--- config.mk ---
export PLATFORM = asap7
export DESIGN_NAME = regfifo_param_flat
export DESIGN_NICKNAME = d
export VERILOG_FILES = /design/src/rtl/regfifo_param_if.sv /design/src/rtl/regfifo_param.sv /design/src/flat_wrapper.sv
export SDC_FILE = /design/constraint.sdc
export NUM_CORES = 1
export LEC_CHECK = 0
export BUFFER_PORTS_ARGS = -buffer_cell BUFx4_ASAP7_75t_R
export CAP_MARGIN = 40
export CORE_MARGIN = 1.2
export CORE_UTILIZATION = 55
export CORNER = BC
export CTS_CLUSTER_SIZE = 10
export DETAILED_ROUTE_END_ITERATION = 6
export GPL_ROUTABILITY_DRIVEN = 0
export PLACE_DENSITY_LB_ADDON = 0.1
export SETUP_SLACK_MARGIN = 20.0
export SYNTH_ARGS = -nofsm -noshare
export SYNTH_HDL_FRONTEND = slang
export SYNTH_SLANG_ARGS = --single-unit
--- constraint.sdc ---
# times in ps, capacitances in fF
create_clock -name clk -period 320 [get_ports clk]
set_input_delay 64 -clock clk [delete_from_list [all_inputs] [get_ports clk]]
set_output_delay 64 -clock clk [all_outputs]
set_load 1 [all_outputs]
--- src/rtl/regfifo_param_if.sv ---
// Handshake and status bundle for regfifo_param. The master modport drives writes, reads and flush.
// The slave modport returns head data, occupancy, thresholds and error pulses.
interface regfifo_param_if #(
    parameter int DATA_WIDTH = 48,
    parameter int DEPTH      = 8
);
    localparam int CNT_W = $clog2(DEPTH + 1);

    logic                  flush;
    logic                  wr_en;
    logic [DATA_WIDTH-1:0] din;
    logic                  rd_en;
    logic [DATA_WIDTH-1:0] dout;
    logic                  full;
    logic                  empty;
    logic                  almost_full;
    logic                  almost_empty;
    logic [CNT_W-1:0]      count;
    logic                  overflow;
    logic                  underflow;

    modport master (
        output flush, wr_en, din, rd_en,
        input  dout, full, empty, almost_full, almost_empty, count, overflow, underflow
    );

    modport slave (
        input  flush, wr_en, din, rd_en,
        output dout, full, empty, almost_full, almost_empty, count, overflow, underflow
    );
endinterface

--- src/rtl/regfifo_param.sv ---
// Register shift FIFO with the head always in slot 0 (first-word-fall-through), so dout needs no read latency.
// Write-to-dout and read-to-next-head both take 1 cycle. There is no backpressure: a write while full is dropped, and a read while empty is ignored, each raising a 1-cycle pulse.
module regfifo_param #(
    parameter int DATA_WIDTH = 48,
    parameter int DEPTH      = 8,
    parameter int AFULL_THR  = DEPTH - 1,
    parameter int AEMPTY_THR = 1
) (
    input  logic           clk,
    input  logic           srst,
    regfifo_param_if.slave bus
);
    localparam int CNT_W = $clog2(DEPTH + 1);

    logic [DATA_WIDTH-1:0] slot_q [DEPTH];
    logic [DATA_WIDTH-1:0] slot_d [DEPTH];
    logic [CNT_W-1:0]      cnt_q;
    logic [CNT_W-1:0]      cnt_d;
    logic [CNT_W-1:0]      wr_idx;
    logic                  ovf_q;
    logic                  ovf_d;
    logic                  unf_q;
    logic                  unf_d;
    logic                  is_full;
    logic                  is_empty;
    logic                  do_rd;
    logic                  do_wr;

    assign is_full  = (cnt_q == CNT_W'(DEPTH));
    assign is_empty = (cnt_q == '0);

    always_comb begin
        do_rd  = bus.rd_en && !is_empty;
        // A simultaneous read frees a slot, so a write is still accepted when full.
        do_wr  = bus.wr_en && (!is_full || do_rd);
        wr_idx = do_rd ? (cnt_q - CNT_W'(1)) : cnt_q;

        for (int i = 0; i < DEPTH; i++) begin
            slot_d[i] = slot_q[i];
        end
        cnt_d = cnt_q;
        ovf_d = 1'b0;
        unf_d = 1'b0;

        if (bus.flush) begin
            for (int i = 0; i < DEPTH; i++) begin
                slot_d[i] = '0;
            end
            cnt_d = '0;
        end else begin
            if (do_rd) begin
                for (int i = 0; i < DEPTH - 1; i++) begin
                    slot_d[i] = slot_q[i + 1];
                end
                slot_d[DEPTH-1] = '0;
            end
            for (int i = 0; i < DEPTH; i++) begin
                if (do_wr && (wr_idx == CNT_W'(i))) begin
                    slot_d[i] = bus.din;
                end
            end
            if (do_wr && !do_rd) begin
                cnt_d = cnt_q + CNT_W'(1);
            end else if (do_rd && !do_wr) begin
                cnt_d = cnt_q - CNT_W'(1);
            end
            ovf_d = bus.wr_en && !do_wr;
            unf_d = bus.rd_en && is_empty;
        end
    end

    always_ff @(posedge clk) begin
        if (srst) begin
            for (int i = 0; i < DEPTH; i++) begin
                slot_q[i] <= '0;
            end
            cnt_q <= '0;
            ovf_q <= 1'b0;
            unf_q <= 1'b0;
        end else begin
            for (int i = 0; i < DEPTH; i++) begin
                slot_q[i] <= slot_d[i];
            end
            cnt_q <= cnt_d;
            ovf_q <= ovf_d;
            unf_q <= unf_d;
        end
    end

    // Unused slots are held at zero, so an empty FIFO shows zero on dout.
    assign bus.dout         = slot_q[0];
    assign bus.count        = cnt_q;
    assign bus.full         = is_full;
    assign bus.empty        = is_empty;
    assign bus.almost_full  = (cnt_q >= CNT_W'(AFULL_THR));
    assign bus.almost_empty = (cnt_q <= CNT_W'(AEMPTY_THR));
    assign bus.overflow     = ovf_q;
    assign bus.underflow    = unf_q;
endmodule

--- src/flat_wrapper.sv ---
// flat-port wrapper written by rule: the top's interface ports become plain ports
module regfifo_param_flat 
#(
    parameter int DATA_WIDTH = 48,
    parameter int DEPTH      = 8,
    parameter int AFULL_THR  = DEPTH - 1,
    parameter int AEMPTY_THR = 1
)
  (clk, srst, bus_flush, bus_wr_en, bus_din, bus_rd_en, bus_dout, bus_full, bus_empty, bus_almost_full, bus_almost_empty, bus_count, bus_overflow, bus_underflow);
  regfifo_param_if #(.DATA_WIDTH(DATA_WIDTH), .DEPTH(DEPTH)) bus_i ();
  input  logic clk;
  input  logic srst;
  input wire logic [$bits(bus_i.flush)-1:0] bus_flush;
  input wire logic [$bits(bus_i.wr_en)-1:0] bus_wr_en;
  input wire logic [$bits(bus_i.din)-1:0] bus_din;
  input wire logic [$bits(bus_i.rd_en)-1:0] bus_rd_en;
  output wire logic [$bits(bus_i.dout)-1:0] bus_dout;
  output wire logic [$bits(bus_i.full)-1:0] bus_full;
  output wire logic [$bits(bus_i.empty)-1:0] bus_empty;
  output wire logic [$bits(bus_i.almost_full)-1:0] bus_almost_full;
  output wire logic [$bits(bus_i.almost_empty)-1:0] bus_almost_empty;
  output wire logic [$bits(bus_i.count)-1:0] bus_count;
  output wire logic [$bits(bus_i.overflow)-1:0] bus_overflow;
  output wire logic [$bits(bus_i.underflow)-1:0] bus_underflow;
  assign bus_i.flush = bus_flush;
  assign bus_i.wr_en = bus_wr_en;
  assign bus_i.din = bus_din;
  assign bus_i.rd_en = bus_rd_en;
  assign bus_dout = bus_i.dout;
  assign bus_full = bus_i.full;
  assign bus_empty = bus_i.empty;
  assign bus_almost_full = bus_i.almost_full;
  assign bus_almost_empty = bus_i.almost_empty;
  assign bus_count = bus_i.count;
  assign bus_overflow = bus_i.overflow;
  assign bus_underflow = bus_i.underflow;
  regfifo_param #(.DATA_WIDTH(DATA_WIDTH), .DEPTH(DEPTH), .AFULL_THR(AFULL_THR), .AEMPTY_THR(AEMPTY_THR)) u_core (.clk(clk), .srst(srst), .bus(bus_i));
endmodule
; ---- After elaboration in Yosys (flattened, before gate mapping)
; Memory sizes are Yosys's and may differ from the RTL's.
; Index checks and enable logic that the tools add are counted.
[word_totals]
ff_bits = 6
latch_bits = 0
ramBits = 384
mem_bits_ro = 0
inputBits = 53
out_inout_bits = 58
mem_count = 1
[classes]
add_sub_neg = 2
mul = 0
div = 0
order_cmp = 2
eq_ne = 8
shift = 0
mux = 24
n_bitwise = 8
reduce_logical = 23
[mem_list]
columns = memory, words, word_bits, rd, rd_clocked_by_memory_dff, wr, line_no
row1 = u_core.slot_q, 8, 48, 8, 0, 8, regfifo_param.sv:15  ; logic [DATA_WIDTH-1:0] slot_q [DEPTH];
[ops]
columns = op, count
row1 = $mux 384, 2
row2 = $mux 48, 16
row3 = $eq 4x3->1 const B, 4
row4 = $logic_and 1x1->1, 14
row5 = $mux 4, 3
row6 = $eq 4x2->1 const B, 2
row7 = $logic_not 4->1, 2
row8 = $or 1x1->1, 8
row9 = $add 4x1->4 const B, 1
row10 = $eq 4x1->1 const B, 1
row11 = $eq 4x4->1 const B, 1
row12 = $ge 4x3->1 const B, 1
row13 = $le 4x1->1 const B, 1
row14 = $logic_not 1->1, 4
row15 = $sub 4x1->4 const B, 1
row16 = $mux 1, 3
row17 = $reduce_bool 2->1, 1
row18 = $reduce_or 2->1, 1
row19 = $logic_or 1x1->1, 1

; ---- Longest topological paths before layout
; Gate-level depths: netlist (run 1).
[depth]
word_depth = 9
ltp_mapped = 10
depth_no_buf = 6

; ---- Worst setup path before layout (run 1)
; OpenSTA, ideal clock, no wires.
[synth_path]
path_kind = input to register
start = input port bus_rd_en
end = memory u_core.slot_q[1][27] (netlist: u_core.slot_q[0][75])
setup_time_ps = 15.1
arrival_time_ps = 234.8
required_time_ps = 304.9
path_slack_ps = 70.0
cell_stages = 8
path_buffers = 4
cell_sequence = BUFx3 -> INVx1 -> AND3x1 -> BUFx3 -> OAI21x1 -> BUFx2 -> BUFx2 -> AO31x2
[synth_lines]
columns = element, line_no
row1 = "start, declared", flat_wrapper.sv:16  ; input wire logic [$bits(bus_i.rd_en)-1:0] bus_rd_en;
row2 = "end, declared", regfifo_param.sv:15

==> results.cfg, run 1 <==
[setup_path]
crit_path_max_fanout = 115
critPathLaunchType = register
critical_path.startpoint = u_core.bus.count[2]$_SDFFE_PP0P_
r2r_slack_ps = 24
criticalPathCategory = reg -> reg
max_stage_delay_ps = 50
critical_path.cell_chain = INVx3, OR4x2, BUFx6f, BUFx3, AO221x1, AOI21x1
cp.required_ps = 379
path_delay_family = buffers and inverters
slowest_stage = BUFx3
regToRegStartpoint = u_core.bus.count[2]$_SDFFE_PP0P_
cp.arrival_ps = 355
end_kind = register
cp_num_buf_inv = 3

[yosys]
syn_avg_cell_area_um2 = 0.135
yosys.area.top_type = DFFHQNx1
synth_top_cell_area_share_pct = 35.7
ys_warn_count = 1
syn_nets = 2412
synth_area_um2 = 318
ys_seq_elements = 390
synthCells = 2359
synthTopCellsByArea = DFFHQNx1, AO221x1, NAND2x1
ys_seq_area_share_pct = 35.7
yosysUniqueCellTypes = 33

[cells_and_area]
n_antenna_cell = 0
drive_gt1_share_pct = 33.1
multi_input_area_um2 = 176
final_util_pct = 59.0
mostFrequentLayoutCells = DFFHQNx1, NAND2x1, AND2x2, AOI21x1, AO221x1
fill_cells = 2831
final_cells = 2463
ff_latch_area_um2 = 114
area_growth_pct = 5.49
final_common_cell = DFFHQNx1
layout.nets = 2339

[cts]
cts.clk_slew.worst_paths_ps = 9
cts.sinks = 390
root_buffer = BUFx8
clk_latency_ps = 74
cts_tree = built
cts_hold_buf = 0
cts_made_buffers = 44
htree_levels = 2
clock_path_buffers = 3

[timing]
fin_setup_tns_ps = 0
fmax_mhz = 3380
rsz0062_at_grt = false
slew_violations = 0
period_share_pct = 92.6
hold_viol_final = 0
tightest_slew_ps = 229
timing.final.ws_setup_ps = 23.8
setup_viol = 0
skew_ps = 7.46
max_slew_margin_pct = 28.5
fin_crit_ps = 296

[placed_design]
post-place-ws_ps = 25.4
dp_cells = 2413
dp_hpwl_um = 4380
port_buffers = 110

[floorplan]
core-area_um2 = 570
die_area_um2 = 700
num_rows = 88
initial_core_util_pct = 55.9
io_pins = 111
die_y_um = 26.5
fp.dieW_um = 26.5

[detailed_routing]
m4_length_um = 826
via_count = 23100
antenna_left = 0
top_layer_used = M6
m3_length_um = 3770
vias_per_cell = 9.37
finalWirelength_um = 7710
m2_length_um = 2960
routedWlPerCell_um = 3.13
drtIter0Drc = 851
route.detailed.drc = 0
drt-pass1-iter-count = 5

[power]
switching_share_pct = 24.3
pwr-share-seq_pct = 43.6
pwr-share-comb_pct = 10.6
p_per_area_nw_per_um2 = 13100
p_int_uw = 3320
power_switching_uw = 1060
vdd_ir_drop_max_uv = 4580
pwr-share-clk_pct = 45.8
leakage_uw = 0.227
power_uw = 4390

[job]
maxCapViolations = 0

[global_routing]
grt_use_total_pct = 12.8
first_global_vias = 20800
grt-ovfl-total = 0
grt_max_degree = 116
grt_pass1_wl_um = 11700

[run_status]
status = completed

[worst_hold_path]
hold_class = in -> reg
hp-start = bus_din[10]
[per-layer routing]
metal	GRT usage (%)	up-vias
M4	2.22	160
M2	31.6	12900
M5	2.16	4
M6	0.0265	0
M7	0.0159	-
M3	26.3	1725
M1	-	8249
[power by group through the flow]
stage               Combinational [uW]  Sequential (uW)  Clock [uW]
finish                             466             1910        2010
global route                       482             1910        2080
CTS                                462             1910        2020
detailed placement                 459             1960           0
global placement                   457             1960           0
floorplan                          369             1950           0
[sequential cells by signal, indices dropped and copies added (netlist names)]
| signal | count |
|---|---|
| u_core.slot_q | 384 |
| u_core.bus.overflow | 1 |
| u_core.bus.underflow | 1 |
| u_core.bus.count | 4 |
[what timing repair did]
action,4_1_cts,5_1_grt
gates resized for setup,5,0
endpoints found under the hold margin,0,0
setup buffers,3,0
endpoints found under the setup margin,3,0
[stage by stage]
stage | area, um2 | hold WS, ps
4_1_cts | 336 | 10.0
5_1_grt | 336 | 13.2
3_3_place_gp | 321 | 49.1
2_1_floorplan | 318 | 47.7
3_5_place_dp | 321 | 49.4
6_report | 336 | 15.8
[kinds of logic (layout without fill, tap and decap cells)]
group / after synthesis / in the layout / synth area share (%)
flops: 390 / 390 / 35.7
simple gates: 711 / 711 / 19.7
buf+inv: 428 / 356 / 9.35
compound gates: 829 / 829 / 35.2
xor+xnor: 1 / 1 / 0.0504
[cell usage after synthesis]
cell type / number
AND2x2: 241
AND5x1: 5
OA211x2: 147
INVx1: 102
BUFx6f: 11
AOI21x1: 193
NOR2x1: 2
AO31x2: 96
OR2x2: 2
AO32x1: 49
OR3x1: 100
AO21x1: 46
NOR2x2: 1
OAI21x1: 99
BUFx12f: 2
NAND2x1: 293
INVx3: 2
INVx2: 2
AO21x2: 4
AO221x1: 192
AOI221x1: 1
DFFHQNx1: 390
BUFx4f: 2
AND4x1: 3
OR4x2: 1
BUFx3: 20
OR5x1: 1
OR4x1: 3
NOR3x1: 1
AND3x1: 58
OA21x2: 2
BUFx2: 287
XOR2x2: 1
[area by class of cell]
class	instances	share of cell area [%]
repair buffers	203	6.65
multi-input cells	1541	52.3
clock inverters	1	0.113
well taps	176	1.53
inverters	106	1.41
flip-flops and latches	390	33.9
clock buffers	46	4.18
[tightest hold or removal path: stages]
cell     delay (ps)
BUFx4            19
NAND2x1          10
AOI21x1           7
[final timing paths]
path	endpoint	depth (start not counted)
max reg2reg	u_core.slot_q[1][0]$_SDFFE_PP0P_	6
max	u_core.slot_q[1][0]$_SDFFE_PP0P_	6
min	u_core.slot_q[0][106]$_SDFFE_PP0P_	3
min reg2reg	u_core.slot_q[0][153]$_SDFFE_PP0P_	2
(Power assumes the default switching activity.)
==> inputs of run 2 (changes only) <==
==> constraint.sdc (replaced) <==
# times in ps, capacitances in fF
create_clock -name clk -period 320 [get_ports clk]
set_input_delay 16 -clock clk [delete_from_list [all_inputs] [get_ports clk]]
set_output_delay 16 -clock clk [all_outputs]
set_load 1 [all_outputs]
==> run 2 against run 1 <==
Worst setup slack gained 4.0 ps. Utilization grew 2.2 points. First-iteration DRC count down 12%. Sequential share of layout area down 1.2 points.
==> results.cfg, run 2 (same netlist as run 1, synthesis figures left out) <==
[setup_path]
r2r_slack_ps = 32
cp.required_ps = 304
cp.arrival_ps = 276
critPathLaunchType = register
end_kind = primary output
criticalPathCategory = reg -> out
slowest_stage = DFFHQNx2
cp_num_buf_inv = 4
rr_endpoint = u_core.slot_q[0][187]$_SDFFE_PP0P_
worst-r2r-cell-count = 8
max_stage_delay_ps = 55
crit_path_max_fanout = 46
critical_path.cell_chain = INVx3, OR4x2, INVx3, BUFx4f, BUFx4f
path_delay_family = buffers and inverters
regToRegStartpoint = u_core.bus.count[2]$_SDFFE_PP0P_

[placed_design]
dp_cells = 2403
port_buffers = 110
dp_hpwl_um = 4320
post-place-ws_ps = 34.9

[cts]
clock_path_buffers = 3
cts_tree = built
root_buffer = BUFx8
cts.sinks = 390
clk_latency_ps = 72
cts.clk_slew.worst_paths_ps = 10
htree_levels = 2
cts_made_buffers = 44

[power]
switching_share_pct = 24.3
p_per_area_nw_per_um2 = 12600
vdd_ir_drop_max_uv = 3970
power_uw = 4390
pwr-share-clk_pct = 44.7
p_int_uw = 3320
pwr-share-seq_pct = 43.5
power_switching_uw = 1070
pwr-share-comb_pct = 11.7
leakage_uw = 0.236

[timing]
tightest_slew_ps = 174
fin_crit_ps = 292
hold_viol_final = 0
rsz0062_at_grt = false
max_slew_margin_pct = 45.7
slew_violations = 0
setup_viol = 0
fin_setup_tns_ps = 0
skew_ps = 7.34
timing.final.ws_setup_ps = 27.8
period_share_pct = 91.3
fmax_mhz = 3420

[detailed_routing]
m3_length_um = 3930
vias_per_cell = 9.05
routedWlPerCell_um = 3.01
drtIter0Drc = 750
m4_length_um = 928
antenna_left = 0
via_count = 24000
m2_length_um = 2950
drt-pass1-iter-count = 4
finalWirelength_um = 7990
route.detailed.drc = 0

[cells_and_area]
final_cells = 2655
largest_register = u_core.slot_q
final_common_cell = DFFHQNx1
mostFrequentLayoutCells = DFFHQNx1, NAND2x1, AND2x2, BUFx2, AOI21x1
layout.nets = 2533
area_growth_pct = 9.47
drive_gt1_share_pct = 38.3
largest_reg_flops = 384
n_antenna_cell = 0
fill_cells = 2817
final_util_pct = 61.2

[worst_hold_path]
hold_class = in -> reg
holdPathStages = 5
hp-start = bus_din[18]
whs_endpoint = u_core.slot_q[1][114]$_SDFFE_PP0P_

[floorplan]
die_y_um = 26.5
initial_core_util_pct = 55.9
die_area_um2 = 700
fp.dieW_um = 26.5
core-area_um2 = 570
num_rows = 88
io_pins = 111

[global_routing]
grt-ovfl-total = 0
grt_max_degree = 115
grt_use_total_pct = 13.4
grt_pass1_wl_um = 12100
first_global_vias = 21800

[run_status]
status = completed

[job]
maxCapViolations = 0
## run 2: cell count changes in the layout (fill, tap and decap cells not counted), sizes merged
cell     previous run  this run
BUF               249       442
CKINVDC             1         0
## run 2: layout make-up
class / instances / area, um2 / share of cell area, %
inverter: 106 / 4.74 / 1.36
clock buffer: 45 / 13.7 / 3.93
timing repair buffer: 397 / 35.7 / 10.2
tap: 176 / 5.13 / 1.47
multi-input combinational: 1541 / 176 / 50.4
sequential: 390 / 114 / 32.6
## run 2: worst reg2reg max path, stage by stage (launching register included)
cell      delay, ps
DFFHQNx2         55
INVx3            15
OR4x2            40
INVx3            11
BUFx3            26
NOR2x2           32
BUFx6f           33
NAND2x1          42
AO32x1           19
## run 2: per-stage QoR
| step | cell area (um2) | hold slack, ps |
|---|---|---|
| 2_1_floorplan | 318 | 21.2 |
| 3_3_place_gp | 319 | 44.2 |
| 3_5_place_dp | 320 | 44.3 |
| 4_1_cts | 349 | 0.911 |
| 5_1_grt | 349 | 1.96 |
| 6_report | 349 | 3.63 |
## run 2: power by group through the flow
stage / Clock [uW] / Combinational (uW) / Sequential [uW]
2_1_floorplan: 0 / 369 / 1950
3_3_place_gp: 0 / 461 / 1960
3_5_place_dp: 0 / 458 / 1960
4_1_cts: 1970 / 509 / 1910
5_1_grt: 2030 / 533 / 1910
6_report: 1960 / 514 / 1910
## run 2: worst max path at each step
stage / startpoint / end / depth (start not counted)
3_3_place_gp: u_core.bus.count[2]$_SDFFE_PP0P_ / u_core.bus.count[0]$_SDFFE_PP0P_ / 8
2_1_floorplan: u_core.bus.count[1]$_SDFFE_PP0P_ / u_core.slot_q[1][146]$_SDFFE_PP0P_ / 9
3_5_place_dp: u_core.bus.count[2]$_SDFFE_PP0P_ / u_core.bus.count[0]$_SDFFE_PP0P_ / 8
5_1_grt: u_core.bus.count[2]$_SDFFE_PP0P_ / u_core.slot_q[0][141]$_SDFFE_PP0P_ / 7
6_report: u_core.bus.count[2]$_SDFFE_PP0P_ / bus_empty / 5
4_1_cts: u_core.bus.count[2]$_SDFFE_PP0P_ / bus_empty / 5
## run 2: timing repair
item	CTS	global route
resized for setup	2	3
setup endpoints to repair	1	3
setup buffers	0	0
hold endpoints to repair	254	0
hold buffers	207	0
## run 2: layer usage
metal  up-vias  GRT usage [%]  share of wire, %
M2       13300           32.4                37
M5           0           2.33               2.2
M1        8635              -                 -
M7           -              0                 0
M3        1881           27.8                49
M6           0              0                 0
M4         177           2.15                12
==> inputs of run 3 (changes only) <==
- CORE_UTILIZATION: 55 -> 31
==> run 3 against run 2 <==
Cell count grew 6.0%. Critical path depth grew 2. Utilization shrank 26 points. Total power grew 1.7%. Via count grew 0.47%. Highest routed layer is now M6. Clock-buffer cell count is the same. Critical path type is now reg -> reg. Worst hold slack gained 2.9 ps. First-iteration DRC count shrank 17%. Combinational power grew 4.3%.
==> results.cfg, run 3 (same netlist as run 1, synthesis figures left out) <==
[run_status]
status = completed

[setup_path]
rr_endpoint = u_core.slot_q[1][162]$_SDFFE_PP0P_
cp.required_ps = 381
crit_path_max_fanout = 72
critical_path.startpoint = u_core.bus.count[3]$_SDFFE_PP0P_
end_kind = register
critPathLaunchType = register
r2r_slack_ps = 27
cp.arrival_ps = 355
endpoint = u_core.slot_q[1][162]$_SDFFE_PP0P_
regToRegStartpoint = u_core.bus.count[3]$_SDFFE_PP0P_
criticalPathCategory = reg -> reg
worst-r2r-cell-count = 7

[floorplan]
io_pins = 111
core-area_um2 = 1020
initial_core_util_pct = 31.3
fp.dieW_um = 34.4
num_rows = 118
die_y_um = 34.4
die_area_um2 = 1190

[detailed_routing]
via_count = 24100
m3_length_um = 4540
routedWlPerCell_um = 3.33
drtIter0Drc = 619
antenna_left = 0
m2_length_um = 4090
drt-pass1-iter-count = 4
m4_length_um = 585
vias_per_cell = 8.58
route.detailed.drc = 0
finalWirelength_um = 9380

[cells_and_area]
largest_reg_flops = 384
largest_register = u_core.slot_q
n_antenna_cell = 0
area_growth_pct = 11.6
layout.nets = 2570
final_common_cell = DFFHQNx1
drive_gt1_share_pct = 39.3
mostFrequentLayoutCells = DFFHQNx1, NAND2x1, AND2x2, BUFx2, AOI21x1
fill_cells = 4724

[timing]
rsz0062_at_grt = false
fmax_mhz = 3410
fin_setup_tns_ps = 0
skew_ps = 8.27
hold_viol_final = 0
timing.final.ws_setup_ps = 26.8
slew_violations = 0
max_slew_margin_pct = 43.2
setup_viol = 0
period_share_pct = 91.6
tightest_slew_ps = 182
fin_crit_ps = 293

[cts]
cts.clk_slew.worst_paths_ps = 10
cts_tree = built
root_buffer = BUFx8
htree_levels = 2
clock_path_buffers = 3
cts.sinks = 390
cts_made_buffers = 44
clk_latency_ps = 77

[power]
power_uw = 4460
p_per_area_nw_per_um2 = 12600
vdd_ir_drop_max_uv = 7360
leakage_uw = 0.239

[global_routing]
grt_use_total_pct = 9.22
grt_max_degree = 109
grt-ovfl-total = 0
first_global_vias = 22200
grt_pass1_wl_um = 13700

[placed_design]
dp_hpwl_um = 5140
port_buffers = 110
post-place-ws_ps = 40.7

[job]
maxCapViolations = 0

[worst_hold_path]
hold_class = in -> reg
run 3: final cells by class:
cell class / count / area [um2] / share of cell area (%)
multi-input cells: 1541 / 176 / 49.4
flip-flops and latches: 390 / 114 / 32.0
repair buffers: 434 / 38.8 / 10.9
clock buffers: 45 / 13.7 / 3.86
well taps: 296 / 8.63 / 2.43
inverters: 106 / 4.74 / 1.33
clock inverters: 2 / 0.292 / 0.0820
run 3: worst max-delay path, cell delays in order, from the launching register on:
cell and delay [ps]:
DFFHQNx2 52, INVx1 21, OR4x2 41, INVx3 13, OR2x6 39, BUFx6f 36, AND3x1 21, AO21x1 14
run 3: how the worst min path moves through the flow:
stage                      from                                  to  slack, ps  depth (start not counted)
finish              bus_din[37]   u_core.slot_q[1][37]$_SDFFE_PP0P_          6                          6
global route        bus_din[38]   u_core.slot_q[0][38]$_SDFFE_PP0P_          2                          6
CTS                 bus_din[14]  u_core.slot_q[0][110]$_SDFFE_PP0P_        0.3                          6
detailed placement  bus_din[37]   u_core.slot_q[0][37]$_SDFFE_PP0P_         45                          3
global placement    bus_din[12]  u_core.slot_q[0][108]$_SDFFE_PP0P_         45                          3
floorplan           bus_din[37]  u_core.slot_q[0][133]$_SDFFE_PP0P_         21                          2
run 3: per-layer routing:
| metal | track usage (%) | part of all wire [%] |
|---|---|---|
| M2 | 22.8 | 44 |
| M4 | 1.47 | 6.2 |
| M6 | 0 | 0.021 |
| M5 | 1.49 | 1.7 |
| M7 | 0 | 0 |
| M3 | 18.8 | 48 |
run 3: stage by stage:
| step | utilization (%) | std cells | cell area [um2] | hold WS [ps] |
|---|---|---|---|---|
| after floorplan | - | 2359 | 318 | 21.2 |
| after global placement | 31.8 | 2536 | 324 | 44.6 |
| after detailed placement | 31.9 | 2538 | 325 | 44.9 |
| after CTS | 34.9 | 2814 | 355 | 0.257 |
| after global routing | 34.9 | 2814 | 355 | 1.86 |
| final | 34.9 | 2814 | 355 | 6.48 |
run 3: power breakdown:
part | switching, uW | internal, uW | leakage [uW]
registers | 16.5 | 1890 | 0.0643
clock network | 797 | 1220 | 0.0141
logic | 305 | 231 | 0.160
run 3: repair_timing:
item,4_1_cts,5_1_grt
endpoints found under the hold margin,356,0
setup endpoints to repair,1,1
setup buffers,0,0
hold buffers,229,0
resized for setup,4,1
